### src/rtl/clownfish_config.sv
// Shared vector config: field widths, opcodes, issue-queue entry and op
// classification used by the vector issue queue and its payload FIFO.
package clownfish_config;

  localparam int XLEN    = 32;
  localparam int VREG_W  = 5;
  localparam int VOP_W   = 6;
  localparam int ROB_W   = 6;
  localparam int PDEST_W = 7;
  localparam int VTYPE_W = 11;
  localparam int VL_W    = 8;

  localparam logic [VOP_W-1:0] VOP_ALU_MAX = 6'h12;
  localparam logic [VOP_W-1:0] VOP_VDIV    = 6'h13;
  localparam logic [VOP_W-1:0] VOP_VLOAD   = 6'h20;
  localparam logic [VOP_W-1:0] VOP_VSETVL  = 6'h3F;

  typedef struct packed {
    logic [VREG_W-1:0]  vs1;
    logic [VREG_W-1:0]  vs2;
    logic [VREG_W-1:0]  vd;
    logic [XLEN-1:0]    scalar;
    logic [VOP_W-1:0]   vec_op;
    logic [ROB_W-1:0]   rob_id;
    logic [PDEST_W-1:0] phys_dest;
    logic [VTYPE_W-1:0] vtype;
    logic [VL_W-1:0]    vl;
  } viq_entry_t;

  function automatic logic vop_writes_vd(input logic [VOP_W-1:0] op);
    return (op <= VOP_ALU_MAX) || (op == VOP_VDIV) || (op == VOP_VLOAD);
  endfunction

endpackage

### src/rtl/vec_iq_fifo.sv
// Payload FIFO for the vector issue queue: push/pop/flush, head readout,
// occupancy count. Payload RAM is not reset.
module vec_iq_fifo
  import clownfish_config::*;
#(
  parameter int DEPTH = 4
) (
  input  logic                   clk,
  input  logic                   rst_n,
  input  logic                   push_i,
  input  logic                   pop_i,
  input  logic                   flush_i,
  input  viq_entry_t             data_i,
  output viq_entry_t             head_o,
  output logic [$clog2(DEPTH):0] count_o
);

  localparam int PW = $clog2(DEPTH);
  localparam int CW = PW + 1;

  logic [PW-1:0] rd_q, rd_d, wr_q, wr_d;
  logic [CW-1:0] cnt_q, cnt_d;
  viq_entry_t    mem_q [DEPTH];

  always_comb begin
    rd_d  = rd_q;
    wr_d  = wr_q;
    cnt_d = cnt_q;
    if (flush_i) begin
      rd_d  = '0;
      wr_d  = '0;
      cnt_d = '0;
    end else begin
      if (push_i) wr_d = wr_q + PW'(1);
      if (pop_i)  rd_d = rd_q + PW'(1);
      cnt_d = cnt_q + CW'(push_i) - CW'(pop_i);
    end
  end

  always_ff @(posedge clk or negedge rst_n) begin
    if (!rst_n) begin
      rd_q  <= '0;
      wr_q  <= '0;
      cnt_q <= '0;
    end else begin
      rd_q  <= rd_d;
      wr_q  <= wr_d;
      cnt_q <= cnt_d;
    end
  end

  always_ff @(posedge clk) begin
    if (push_i) mem_q[wr_q] <= data_i;
  end

  assign head_o  = mem_q[rd_q];
  assign count_o = cnt_q;

endmodule

### src/rtl/vector_issue_queue.sv
// In-order vector issue queue with a vector-register busy scoreboard.
// Ports: disp_* (enqueue), issue_* (head to vector unit), wb_* (clear busy),
// flush_i, count_o (occupancy), busy_o (pending-write bitmap).
module vector_issue_queue
  import clownfish_config::*;
#(
  parameter int DEPTH = 4
) (
  input  logic                   clk,
  input  logic                   rst_n,
  input  logic                   disp_valid_i,
  output logic                   disp_ready_o,
  input  logic [VREG_W-1:0]      disp_vs1_i,
  input  logic [VREG_W-1:0]      disp_vs2_i,
  input  logic [VREG_W-1:0]      disp_vd_i,
  input  logic [XLEN-1:0]        disp_scalar_i,
  input  logic [VOP_W-1:0]       disp_vec_op_i,
  input  logic [ROB_W-1:0]       disp_rob_id_i,
  input  logic [PDEST_W-1:0]     disp_phys_dest_i,
  input  logic [VTYPE_W-1:0]     disp_vtype_i,
  input  logic [VL_W-1:0]        disp_vl_i,
  output logic                   issue_valid_o,
  input  logic                   issue_ready_i,
  output logic [VREG_W-1:0]      issue_vs1_o,
  output logic [VREG_W-1:0]      issue_vs2_o,
  output logic [VREG_W-1:0]      issue_vd_o,
  output logic [XLEN-1:0]        issue_scalar_o,
  output logic [VOP_W-1:0]       issue_vec_op_o,
  output logic [ROB_W-1:0]       issue_rob_id_o,
  output logic [PDEST_W-1:0]     issue_phys_dest_o,
  output logic [VTYPE_W-1:0]     issue_vtype_o,
  output logic [VL_W-1:0]        issue_vl_o,
  input  logic                   wb_valid_i,
  input  logic [VREG_W-1:0]      wb_vd_i,
  input  logic                   flush_i,
  output logic [$clog2(DEPTH):0] count_o,
  output logic [31:0]            busy_o
);

  localparam int CW = $clog2(DEPTH) + 1;

  viq_entry_t  din, head;
  logic        push, pop, hz_free, head_wr;
  logic [31:0] busy_q, busy_d;

  assign din = '{
    vs1: disp_vs1_i, vs2: disp_vs2_i, vd: disp_vd_i,
    scalar: disp_scalar_i, vec_op: disp_vec_op_i,
    rob_id: disp_rob_id_i, phys_dest: disp_phys_dest_i,
    vtype: disp_vtype_i, vl: disp_vl_i
  };

  assign disp_ready_o = count_o < CW'(DEPTH);
  assign push = disp_valid_i && disp_ready_o && !flush_i;
  assign head_wr = vop_writes_vd(head.vec_op);

  // vsetvl must drain every in-flight write before it changes vtype/vl
  always_comb begin
    if (head.vec_op == VOP_VSETVL) begin
      hz_free = (busy_q == '0);
    end else begin
      hz_free = !busy_q[head.vs1] && !busy_q[head.vs2] &&
                !(head_wr && busy_q[head.vd]);
    end
  end

  assign issue_valid_o = (count_o != '0) && !flush_i && hz_free;
  assign pop = issue_valid_o && issue_ready_i;

  // set after clear so an issuing writer wins over a same-bit writeback
  always_comb begin
    busy_d = busy_q;
    if (wb_valid_i) busy_d[wb_vd_i] = 1'b0;
    if (pop && head_wr) busy_d[head.vd] = 1'b1;
    if (flush_i) busy_d = '0;
  end

  always_ff @(posedge clk or negedge rst_n) begin
    if (!rst_n) busy_q <= '0;
    else        busy_q <= busy_d;
  end

  vec_iq_fifo #(.DEPTH(DEPTH)) u_fifo (
    .clk     (clk),
    .rst_n   (rst_n),
    .push_i  (push),
    .pop_i   (pop),
    .flush_i (flush_i),
    .data_i  (din),
    .head_o  (head),
    .count_o (count_o)
  );

  assign issue_vs1_o       = head.vs1;
  assign issue_vs2_o       = head.vs2;
  assign issue_vd_o        = head.vd;
  assign issue_scalar_o    = head.scalar;
  assign issue_vec_op_o    = head.vec_op;
  assign issue_rob_id_o    = head.rob_id;
  assign issue_phys_dest_o = head.phys_dest;
  assign issue_vtype_o     = head.vtype;
  assign issue_vl_o        = head.vl;
  assign busy_o            = busy_q;

endmodule
### config.mk
export PLATFORM = ihp-sg13g2
export DESIGN_NAME = vector_issue_queue
export DESIGN_NICKNAME = d
export VERILOG_FILES = /design/src/rtl/clownfish_config.sv /design/src/rtl/vec_iq_fifo.sv /design/src/rtl/vector_issue_queue.sv
export SDC_FILE = /design/constraint.sdc
export NUM_CORES = 1
export LEC_CHECK = 0
export ABC_AREA = 1
export BUFFER_PORTS_ARGS = -buffer_cell sg13g2_buf_2
export CAP_MARGIN = 0
export CORE_MARGIN = 22
export CORE_UTILIZATION = 50
export DETAILED_ROUTE_END_ITERATION = 10
export GPL_TIMING_DRIVEN = 0
export PLACE_DENSITY_LB_ADDON = 0.1
export SETUP_SLACK_MARGIN = 0.5
export SLEW_MARGIN = 20
export SYNTH_ARGS = -nofsm -noshare
export SYNTH_HDL_FRONTEND = slang
export SYNTH_SLANG_ARGS = --single-unit
### constraint.sdc
create_clock -name clk -period 2.3 [get_ports clk]
set_clock_uncertainty 0.05 [all_clocks]
set_input_delay 0.345 -clock clk [delete_from_list [all_inputs] [get_ports clk]]
set_output_delay 0.345 -clock clk [all_outputs]
set_load 0.02 [all_outputs]
==> impl_results.md, run 1 <==
- Tcrit/Tclk final: 117%
- Clock tree from TritonCTS: done
- Arr. time, crit path: 2850 ps
- Register bit total from synthesis: 379
- # H-tree levels: 3
- Leakage power: 1720 nW
- Initial Util: 50.6%
- GP Congestion: 0.516
- Avg WL per Cell: 30.1 um
- Critical Path Fanout Max: 8
- Top cells by area, synth: dfrbpq_1 (54%), nand2_1 (13%), o21ai_1 (11%), a21oi_1 (4.1%), nand3_1 (3.3%)
- Placed inst area: 0.0402 sq mm
- Rel. slew slack: 87.3%
- Largest net degree at the start of global routing: 9
- Power Dens Cells: 527 mW/mm^2
- Gate power share: 26.4%
- Worst Hold Class: input pin to register
- Initial antenna violation count: 0
- Mapped cell area: 0.0347 sq mm
- Tmin final: 2690 ps
- CP endpoint kind: register
- Tap cells: 0
- Io pins: 218
- 1st-iter DRT viols: 1,264
- ANT cells: 0
- Metal2 WL: 47,400 um
- Top cells by count, synth: nand2_1 (612), o21ai_1 (409), dfrbpq_1 (379)
- Sequential-to-total area share from yosys stat: 53.5%
- Final WL: 93,800 um
- RSZ-0062 raised after global routing: yes
- Reg-to-reg slack, setup: -390 ps
- Via-per-instance ratio: 5.98
- Area growth syn-to-layout: 37.2%
- Synthesized-area fraction occupied by and/or/nand/nor cells: 19.4%
- Clock tree root driver cell: buf_8
- Count of max-cap constraint violations: 0
- Vias in the first global route: 18,500
- Final Max Slew Viols: 0
- Synth top area share: 53.5%
- Clk buf depth: 3
- Leading cell type by number of instances after synthesis: nand2_1
- Critical path type: register to register
- Reg clk slew, reported paths: 30 ps
- Crit-path most repeated cell: buf_16
- CTS buffer count: 57
- Startpoint Class: register
- Syn_area_per_cell: 15.4 sq um
- Clock sinks: 379
- Final Setup Violations: 71
- Final setup margin: -386 ps
- Rows: 69
- Fin nets: 3,212
- Setup TNS: -13,960 ps
- Cell taking the most area after synthesis: dfrbpq_1
- Compound-cell area share of the yosys netlist: 18.2%
- Critical Path Slowest Stage Cell: dfrbpq_2
- GRT Overall Usage: 12.6%
- Dpl hpwl: 69,200 um
- DR WL Metal4: 5000 um
- Synth cell types: 28
- Slew @ Worst Pin: 318 ps
- Top FF cell, synth: dfrbpq_1
- VDD IR max: 0.0111 V
- WP data required: 2470 ps
- Design area: 0.0476 sq mm
- Die height: 307 um
- Chip Width: 307 um
- Clock network fraction of total power: 21.1%
- Sw power: 6.36 mW
- Core area: 0.0686 sq mm
- Pint: 18.7 mW
- Via Count: 18,600
- CP max stage delay: 190 ps
- Util after Layout: 69.4%
- IO buf count: 212
- Post-synthesis xor/xnor area fraction: 0%
- Fraction of synthesized area in multiplexers: 0%
- DRC Markers: 0
- Sw Share: 25.4%
- Pins over their fanout limit: 0
- Final Hold Fails: 0
- TritonRoute pass-1 iters: 5
- Die Area: 0.0945 sq mm
- Grt total ovfl: 0
- Share of cells above drive strength 1: 22.8%
- Metal3 wire len: 41,300 um
- Highest Clock Rate: 372 MHz
- Routed Antenna Nets: 0
- Cell count after synthesis: 2,259
- Seq pwr share: 52.4%
- Largest family of logic cells by synthesized area: simple AND/OR/NAND/NOR gates
- Status: complete, but fails checks
- Ys Warns: 1
- Global-route wire length before repair: 138,000 um
- Failing checks: negative setup slack
- Worst-skew pair later-pin latency: 350 ps
- Fin Hold WS: 134 ps
- Total power: 25.1 mW
kinds of logic (layout without fill, tap and decap cells):
logic type,after synthesis,after routing
AND/OR/NAND/NOR,861,861
buffers and inverters,355,872
flip-flops,379,379
other,1,340
AO/OA/AOI/OAI,663,663
what timing repair did:
item                                    in CTS  in global routing
endpoints found under the hold margin        0                  0
setup buffers                               61                 29
gates cloned                                 0                  0
pin swaps                                  100                 79
gates resized for setup                    482                 99
hold buffers                                 0                  0
endpoints found under the setup margin     451                396
registers in the layout, summed over array words and instances (netlist names):
signal          cells
busy_o             32
u_fifo.count_o      3
u_fifo.mem_q      340
u_fifo.rd_q         2
u_fifo.wr_q         2
power groups by stage:
stage / Sequential, mW / Clock, mW / Combinational (mW)
2_1_floorplan: 12.9 / 0 / 3.36
3_3_place_gp: 13.0 / 0 / 4.76
3_5_place_dp: 13.1 / 0 / 5.05
4_1_cts: 13.1 / 5.31 / 6.14
5_1_grt: 13.3 / 5.52 / 7.21
6_report: 13.1 / 5.30 / 6.63
area by class of cell:
cell class / instances / area (sq um)
multi-input combinational: 1524 / 13700
clock buffer: 58 / 2430
sequential: 379 / 18600
buffer: 194 / 2930
fill: 3197 / 21000
tie: 340 / 2470
inverter: 161 / 1040
timing repair buffer: 459 / 6430
final timing paths:
check | startpoint | endpoint | cells after the start
max | u_fifo.rd_q[0] | busy_o[28] | 29
min | flush_i | busy_o[31] | 2
max reg2reg | u_fifo.rd_q[0] | busy_o[28] | 29
min reg2reg | u_fifo.mem_q[0][6] | u_fifo.mem_q[0][6] | 2
max in group asynchronous | rst_n | busy_o[29] | 4
min in group asynchronous | rst_n | busy_o[22] | 3
routing by layer:
metal	up-vias	global-route usage (%)	share of wire, %
Metal1	9155	-	-
Metal5	-	0	0.14
Metal2	8714	30.7	51
Metal4	15	0.650	5.3
Metal3	743	20.1	44
cells in the final DEF, fill, tap and decap left out:
master and instances:
nor2b_1 18, inv_2 5, nor2_1 38, buf_2 249
nand2_1 599, nand4_1 5, inv_1 139, buf_16 118
nand3_1 127, nor3_1 9, inv_8 2, a21oi_2 147
nor2_2 10, inv_4 13, dfrbpq_2 1, a21oi_1 43
dfrbpq_1 378, nand2_2 41, buf_8 91, nand3b_1 1
buf_4 28, inv_16 2, buf_1 225, tiehi 340
o21ai_1 409, nor2b_2 1, nand2b_1 1, nor4_1 8
a22oi_1 64, nor3_2 3
critical path: cells and delay by family, from the launching register on:
kind / cells / cell delay [ps]
buffers and inverters: 16 / 1310
flip-flops: 1 / 190
AND/OR/NAND/NOR: 12 / 910
AO/OA/AOI/OAI: 1 / 80
stage by stage:
step           std cells  setup slack, ps
6_report            3115             -386
5_1_grt             3115             -555
4_1_cts             3086             -324
3_5_place_dp        2967            -1320
3_3_place_gp        2810            -90.8
2_1_floorplan       2598              321
Power figures use the tool's default switching activity.
==> inputs of run 2 (changes only) <==
- ABC_AREA: 1 -> 0
==> impl_results.md, run 2 <==
- Status: complete, but fails checks
- Failing checks: negative setup slack
- Cell count after synthesis: 1,151 (-49%)
- Clock sinks: 379 (unchanged)
- Register bit total from synthesis: 379 (unchanged)
- Final WL: 65,300 um (-30%)
- Global-route wire length before repair: 96,400 um (-30%)
- ANT cells: 0 (unchanged)
- Io pins: 218 (unchanged)
- Initial Util: 50.3% (-0.29 points)
- Critical path type: register to register
- Avg WL per Cell: 34.9 um (+16%)
- Startpoint Class: register
- Die height: 298 um (-3.0%)
- Leading cell type by number of instances after synthesis: dfrbpq_1
- Cell taking the most area after synthesis: dfrbpq_1
- Sequential-to-total area share from yosys stat: 57.4% (+3.9 points)
- Slew @ Worst Pin: 380 ps (+61.5 ps)
- Most common cell after layout, fill and taps aside: dfrbpq_1
- Sequential cell area: 0.0186 sq mm (about the same)
- Fin Hold WS: 139 ps (+5.12 ps)
- Power Dens Cells: 529 mW/mm^2 (+0.36%)
- Tcrit/Tclk final: 109% (-8.0 points)
- Grt total ovfl: 0 (unchanged)
- GP Congestion: 0.550 (+6.6%)
- Rows: 67 (-2.9%)
- Worst Hold Class: input pin to asynchronous set/reset pin
- TritonRoute pass-1 iters: 4 (-1)
- Ys Warns: 1 (unchanged)
- Via Count: 11,000 (-41%)
- Count of max-cap constraint violations: 0 (unchanged)
- Pins over their fanout limit: 0 (unchanged)
- Clock tree root driver cell: buf_8
- Arr. time, crit path: 2670 ps (-180 ps)
- CP endpoint kind: register
- Hold_buf cts: 0 (unchanged)
- Vias in the first global route: 12,200 (-34%)
- Mapped cell area: 0.0323 sq mm (-6.8%)
- Synth top area share: 57.4% (+3.9 points)
- Syn_area_per_cell: 28.1 sq um (+83%)
- Share of cells above drive strength 1: 21.5% (-1.3 points)
- Routed Antenna Nets: 0 (unchanged)
- Die Area: 0.0890 sq mm (-5.8%)
- VDD IR max: 0.00942 V (-15%)
- # H-tree levels: 3 (unchanged)
- 1st-iter DRT viols: 500 (-60%)
- Synth cell types: 34 (+21%)
- Clock tree from TritonCTS: done
- Critical Path Fanout Max: 8 (unchanged)
- Final Max Slew Viols: 0 (unchanged)
- Via-per-instance ratio: 5.90 (-1.3%)
- Rel. slew slack: 84.9% (-2.5 points)
- Commonest non-fill, non-tap cells in the layout: dfrbpq_1 (377), mux2_1 (368), tiehi (340), buf_2 (180), buf_8 (111)
- Footprint of the multi-input gates: 0.0126 sq mm (-8.4%)
- Top cells by count, synth: dfrbpq_1 (379), mux2_1 (368), mux4_1 (103)
- Largest register FFs: 340 (unchanged)
- Initial antenna violation count: 0 (unchanged)
- Final setup margin: -203 ps (+183 ps)
- WP data required: 2470 ps (about the same)
- CTS buffer count: 57 (unchanged)
- Tmin final: 2500 ps (-183 ps)
- Dpl hpwl: 49,400 um (-29%)
- Fin nets: 1,967 (-39%)
- Chip Width: 298 um (-3.0%)
- Final Hold Fails: 0 (unchanged)
- Most flop-heavy register: u_fifo.mem_q
- Tap cells: 0 (unchanged)
- RSZ-0062 raised after global routing: yes
- Reg clk slew, reported paths: 30 ps (about the same)
- Clk buf depth: 3 (unchanged)
- Highest Clock Rate: 400 MHz (+7.3%)
- Total power: 22.3 mW (-11%)
- GRT Overall Usage: 9.51% (-3.1 points)
- DRC Markers: 0 (unchanged)
- Top cells by area, synth: dfrbpq_1 (57%), mux2_1 (21%), mux4_1 (12%), o21ai_1 (1.9%), buf_1 (1.5%)
- Leakage power: 1760 nW (+2.2%)
- Area growth syn-to-layout: 30.6%
- Largest net degree at the start of global routing: 9 (unchanged)
- IO buf count: 216 (+1.9%)
- Top FF cell, synth: dfrbpq_1
- Fillers: 2,837 (-11%)
- Worst-skew pair later-pin latency: 330 ps (-20 ps)
- Final Setup Violations: 37 (-48%)
- Core area: 0.0643 sq mm (-6.3%)
run 2: where the power goes:
part | internal [mW] | switching, mW
Clock | 3.37 | 1.84
Combinational | 3.22 | 1.76
Sequential | 11.5 | 0.635
run 2: cells by family (layout without fill, tap and decap cells):
group                     after synthesis  count (layout)  share of synthesized area (%)
buffers and inverters                 101             481                           3.70
and+or+nand+nor                       116             116                           3.42
xor gates and xnor gates                5               5                          0.224
AOI/OAI and AO/OA                      72              72                           2.04
muxes                                 477             477                           33.2
other                                   1             340                         0.0224
DFF                                   379             379                           57.4
run 2: worst paths after layout:
kind,startpoint,endpoint,slack (ps),cells after the start
hold / removal,rst_n,busy_o[9],140,1
max in group asynchronous,rst_n,u_fifo.rd_q[1],1440,3
min in group clk,disp_vd_i[4],u_fifo.mem_q[3][74],180,2
hold reg to reg,u_fifo.mem_q[3][57],u_fifo.mem_q[3][57],260,1
setup / recovery,u_fifo.rd_q[0],u_fifo.count_o[1],-200,18
setup reg to reg,u_fifo.rd_q[0],u_fifo.count_o[1],-200,18
run 2: critical path, stage by stage (launching register included):
cell	delay (ps)
dfrbpq_2	200
buf_16	90
mux4_1	240
buf_8	90
buf_16	70
buf_8	80
mux2_1	130
mux4_1	240
mux4_1	230
nor2_2	80
a22oi_1	90
buf_1	90
buf_1	60
buf_2	70
nor2_2	70
buf_8	90
buf_2	110
mux2_1	180
mux2_1	130
run 2: area by class of cell:
type                       count  share of cell area (%)
tie                          340                    5.84
inverter                       7                  0.0902
multi-input combinational    670                    29.8
sequential                   379                    44.0
buffer                        94                    3.56
timing repair buffer         322                    11.0
clock buffer                  58                    5.76
run 2: stage by stage:
step | utilization [%] | area (sq um) | TNS, ps | std cells | setup WS, ps
global route | 65.7 | 42200 | -11450 | 1870 | -347
finish | 65.7 | 42200 | -4870 | 1870 | -203
global placement | 57.2 | 36800 | -3.73 | 1706 | -1.59
CTS | 64.7 | 41600 | -4500 | 1864 | -209
floorplan | - | 34800 | 0 | 1490 | 370
detailed placement | 58.0 | 37300 | -78440 | 1778 | -1110
run 2: metal layers:
layer | vias up | global-route usage (%) | wire length (um)
Metal3 | 124 | 15.5 | 29600
Metal2 | 5091 | 23.3 | 34800
Metal4 | 0 | 0.0387 | 974
Metal1 | 5821 | - | -
Metal5 | - | 0 | 0
run 2: timing repair:
action                     CTS  global route
gates resized for setup    204            64
setup buffers               28             6
setup endpoints to repair  309           298
pin swaps                    5             7
==> inputs of run 3 (changes only) <==
==> constraint.sdc (replaced) <==
create_clock -name clk -period 2.3 [get_ports clk]
set_clock_uncertainty 0.05 [all_clocks]
set_input_delay 0.23 -clock clk [delete_from_list [all_inputs] [get_ports clk]]
set_output_delay 0.23 -clock clk [all_outputs]
set_load 0.02 [all_outputs]
==> impl_results.md, run 3 (synthesis gave the netlist of run 2 again) <==
- Status: complete, but fails checks
- Failing checks: negative setup slack
- Worst Hold Class: input pin to register
- Via-per-instance ratio: 5.91 (+0.18%)
- Pins over their fanout limit: 0 (unchanged)
- Vias in the first global route: 12,400 (+1.1%)
- # H-tree levels: 3 (unchanged)
- Placed Cells incl. Taps: 1,778 (unchanged)
- Clock tree from TritonCTS: done
- Worst-skew pair later-pin latency: 330 ps (about the same)
- Largest net degree at the start of global routing: 9 (unchanged)
- Count of max-cap constraint violations: 0 (unchanged)
- Initial antenna violation count: 0 (unchanged)
- Highest Clock Rate: 421 MHz (+5.3%)
- Clock tree root driver cell: buf_8
- Leakage power: 1740 nW (-1.2%)
- GP Congestion: 0.542 (-1.4%)
- Most common cell after layout, fill and taps aside: dfrbpq_1
- IO buf count: 216 (unchanged)
- Fillers: 2,764 (-2.6%)
- Critical path type: register to register
- CP endpoint kind: register
- Initial Util: 50.3% (unchanged)
- VDD IR max: 0.0164 V (+74%)
- Chip Width: 298 um (unchanged)
- Commonest non-fill, non-tap cells in the layout: dfrbpq_1 (377), mux2_1 (368), tiehi (340), buf_2 (175), buf_8 (116)
- Dpl hpwl: 49,500 um (+0.35%)
- Arr. time, crit path: 2540 ps (-130 ps)
- GRT Overall Usage: 9.58% (+0.074 points)
- Sequential cell area: 0.0186 sq mm (unchanged)
- Die height: 298 um (unchanged)
- Routed Antenna Nets: 0 (unchanged)
- Rows: 67 (unchanged)
- TritonRoute pass-1 iters: 4 (unchanged)
- Clk buf depth: 3 (unchanged)
- Final WL: 66,300 um (+1.6%)
- Largest register FFs: 340 (unchanged)
- Share of cells above drive strength 1: 22.5% (+0.97 points)
- WP data required: 2460 ps (about the same)
- Startpoint Class: register
- CTS buffer count: 57 (unchanged)
- ANT cells: 0 (unchanged)
- Tmin final: 2380 ps (-127 ps)
- Final Setup Violations: 24 (-35%)
- DRC Markers: 0 (unchanged)
- Global-route wire length before repair: 97,200 um (+0.84%)
- Most flop-heavy register: u_fifo.mem_q
- Tap cells: 0 (unchanged)
- Area growth syn-to-layout: 32.8%
- Die Area: 0.0890 sq mm (unchanged)
- RSZ-0062 raised after global routing: yes
- Critical Path Fanout Max: 8 (unchanged)
- Via Count: 11,200 (+1.6%)
- Slew @ Worst Pin: 336 ps (-43.8 ps)
- Final Hold Fails: 0 (unchanged)
- Grt total ovfl: 0 (unchanged)
- Io pins: 218 (unchanged)
- 1st-iter DRT viols: 556 (+11%)
- Rel. slew slack: 86.6% (+1.7 points)
- Avg WL per Cell: 35.0 um (+0.18%)
- Footprint of the multi-input gates: 0.0126 sq mm (+0.27%)
- Final setup margin: -76.0 ps (+127 ps)
- Fin nets: 1,993 (+1.3%)
- Power Dens Cells: 527 mW/mm^2 (-0.39%)
- Core area: 0.0643 sq mm (unchanged)
- Clock sinks: 379 (unchanged)
- Setup TNS: -472 ps (+4400 ps)
- Tcrit/Tclk final: 103% (-5.5 points)
- Reg clk slew, reported paths: 30 ps (about the same)
- Final Max Slew Viols: 0 (unchanged)
- Final std cells w/o fill: 1,896 (+1.4%)
[run 3: changes by cell type in the layout (fill, tap and decap cells not counted), sizes merged]
cell / previous run / this run
buf: 474 / 500
[run 3: report_power, final]
group	total (mW)	switching [mW]	internal, mW
Sequential	12.2	0.641	11.5
Clock	5.23	1.87	3.37
Combinational	5.23	1.82	3.41
[run 3: path summary, 6_finish.rpt]
path / start / depth (start not counted) / slack [ps] / to
worst max-delay path: u_fifo.rd_q[0] / 17 / -80 / u_fifo.count_o[1]
worst min register to register: u_fifo.mem_q[0][69] / 1 / 260 / u_fifo.mem_q[0][69]
worst max register to register: u_fifo.rd_q[0] / 17 / -80 / u_fifo.count_o[1]
worst min-delay path: disp_phys_dest_i[3] / 2 / 70 / u_fifo.mem_q[3][22]
min in group asynchronous: rst_n / 2 / 250 / busy_o[9]
max in group asynchronous: rst_n / 4 / 1440 / busy_o[1]
[run 3: what timing repair did]
| item | 4_1_cts | 5_1_grt |
|---|---|---|
| resized for setup | 246 | 81 |
| hold buffers | 0 | 0 |
| endpoints found under the hold margin | 0 | 0 |
| pin swaps | 6 | 13 |
| setup buffers | 28 | 32 |
| endpoints found under the setup margin | 313 | 270 |
[run 3: routing by layer]
layer	track usage (%)	vias up	routed length, um
Metal5	0	-	0
Metal4	0.106	0	1050
Metal3	15.8	135	29900
Metal2	23.2	5209	35400
Metal1	-	5866	-
[run 3: worst max-delay path: stages (launching register included)]
cell and delay (ps):
dfrbpq_2 200, buf_16 80, mux4_1 250, buf_8 100, buf_16 70, buf_8 80
mux2_1 130, mux4_1 230, mux4_1 210, nor2_2 70, a22oi_1 100, buf_2 110
nor2_2 60, buf_8 90, buf_8 70, buf_16 70, mux2_1 160, mux2_1 130
[run 3: cell type report]
class / count / area share [%]
Buffer: 94 / 3.63
Sequential cell: 379 / 43.2
Timing Repair Buffer: 348 / 12.3
Tie cell: 340 / 5.75
Multi-Input combinational cell: 670 / 29.4
Clock buffer: 58 / 5.67
Inverter: 7 / 0.0887
[run 3: stage by stage]
step                      util (%)  cell area (sq um)  hold slack [ps]  total power, mW  setup WS (ps)
after floorplan                  -              34800              249             14.9            370
after global routing          66.8              42900             17.9             23.3           -154
final                         66.8              42900             66.2             22.6          -76.0
after CTS                     65.3              42000             25.8             22.4          -89.6
after detailed placement      58.0              37300              259             16.2          -1080
after global placement        57.1              36800              258             16.1           2.85
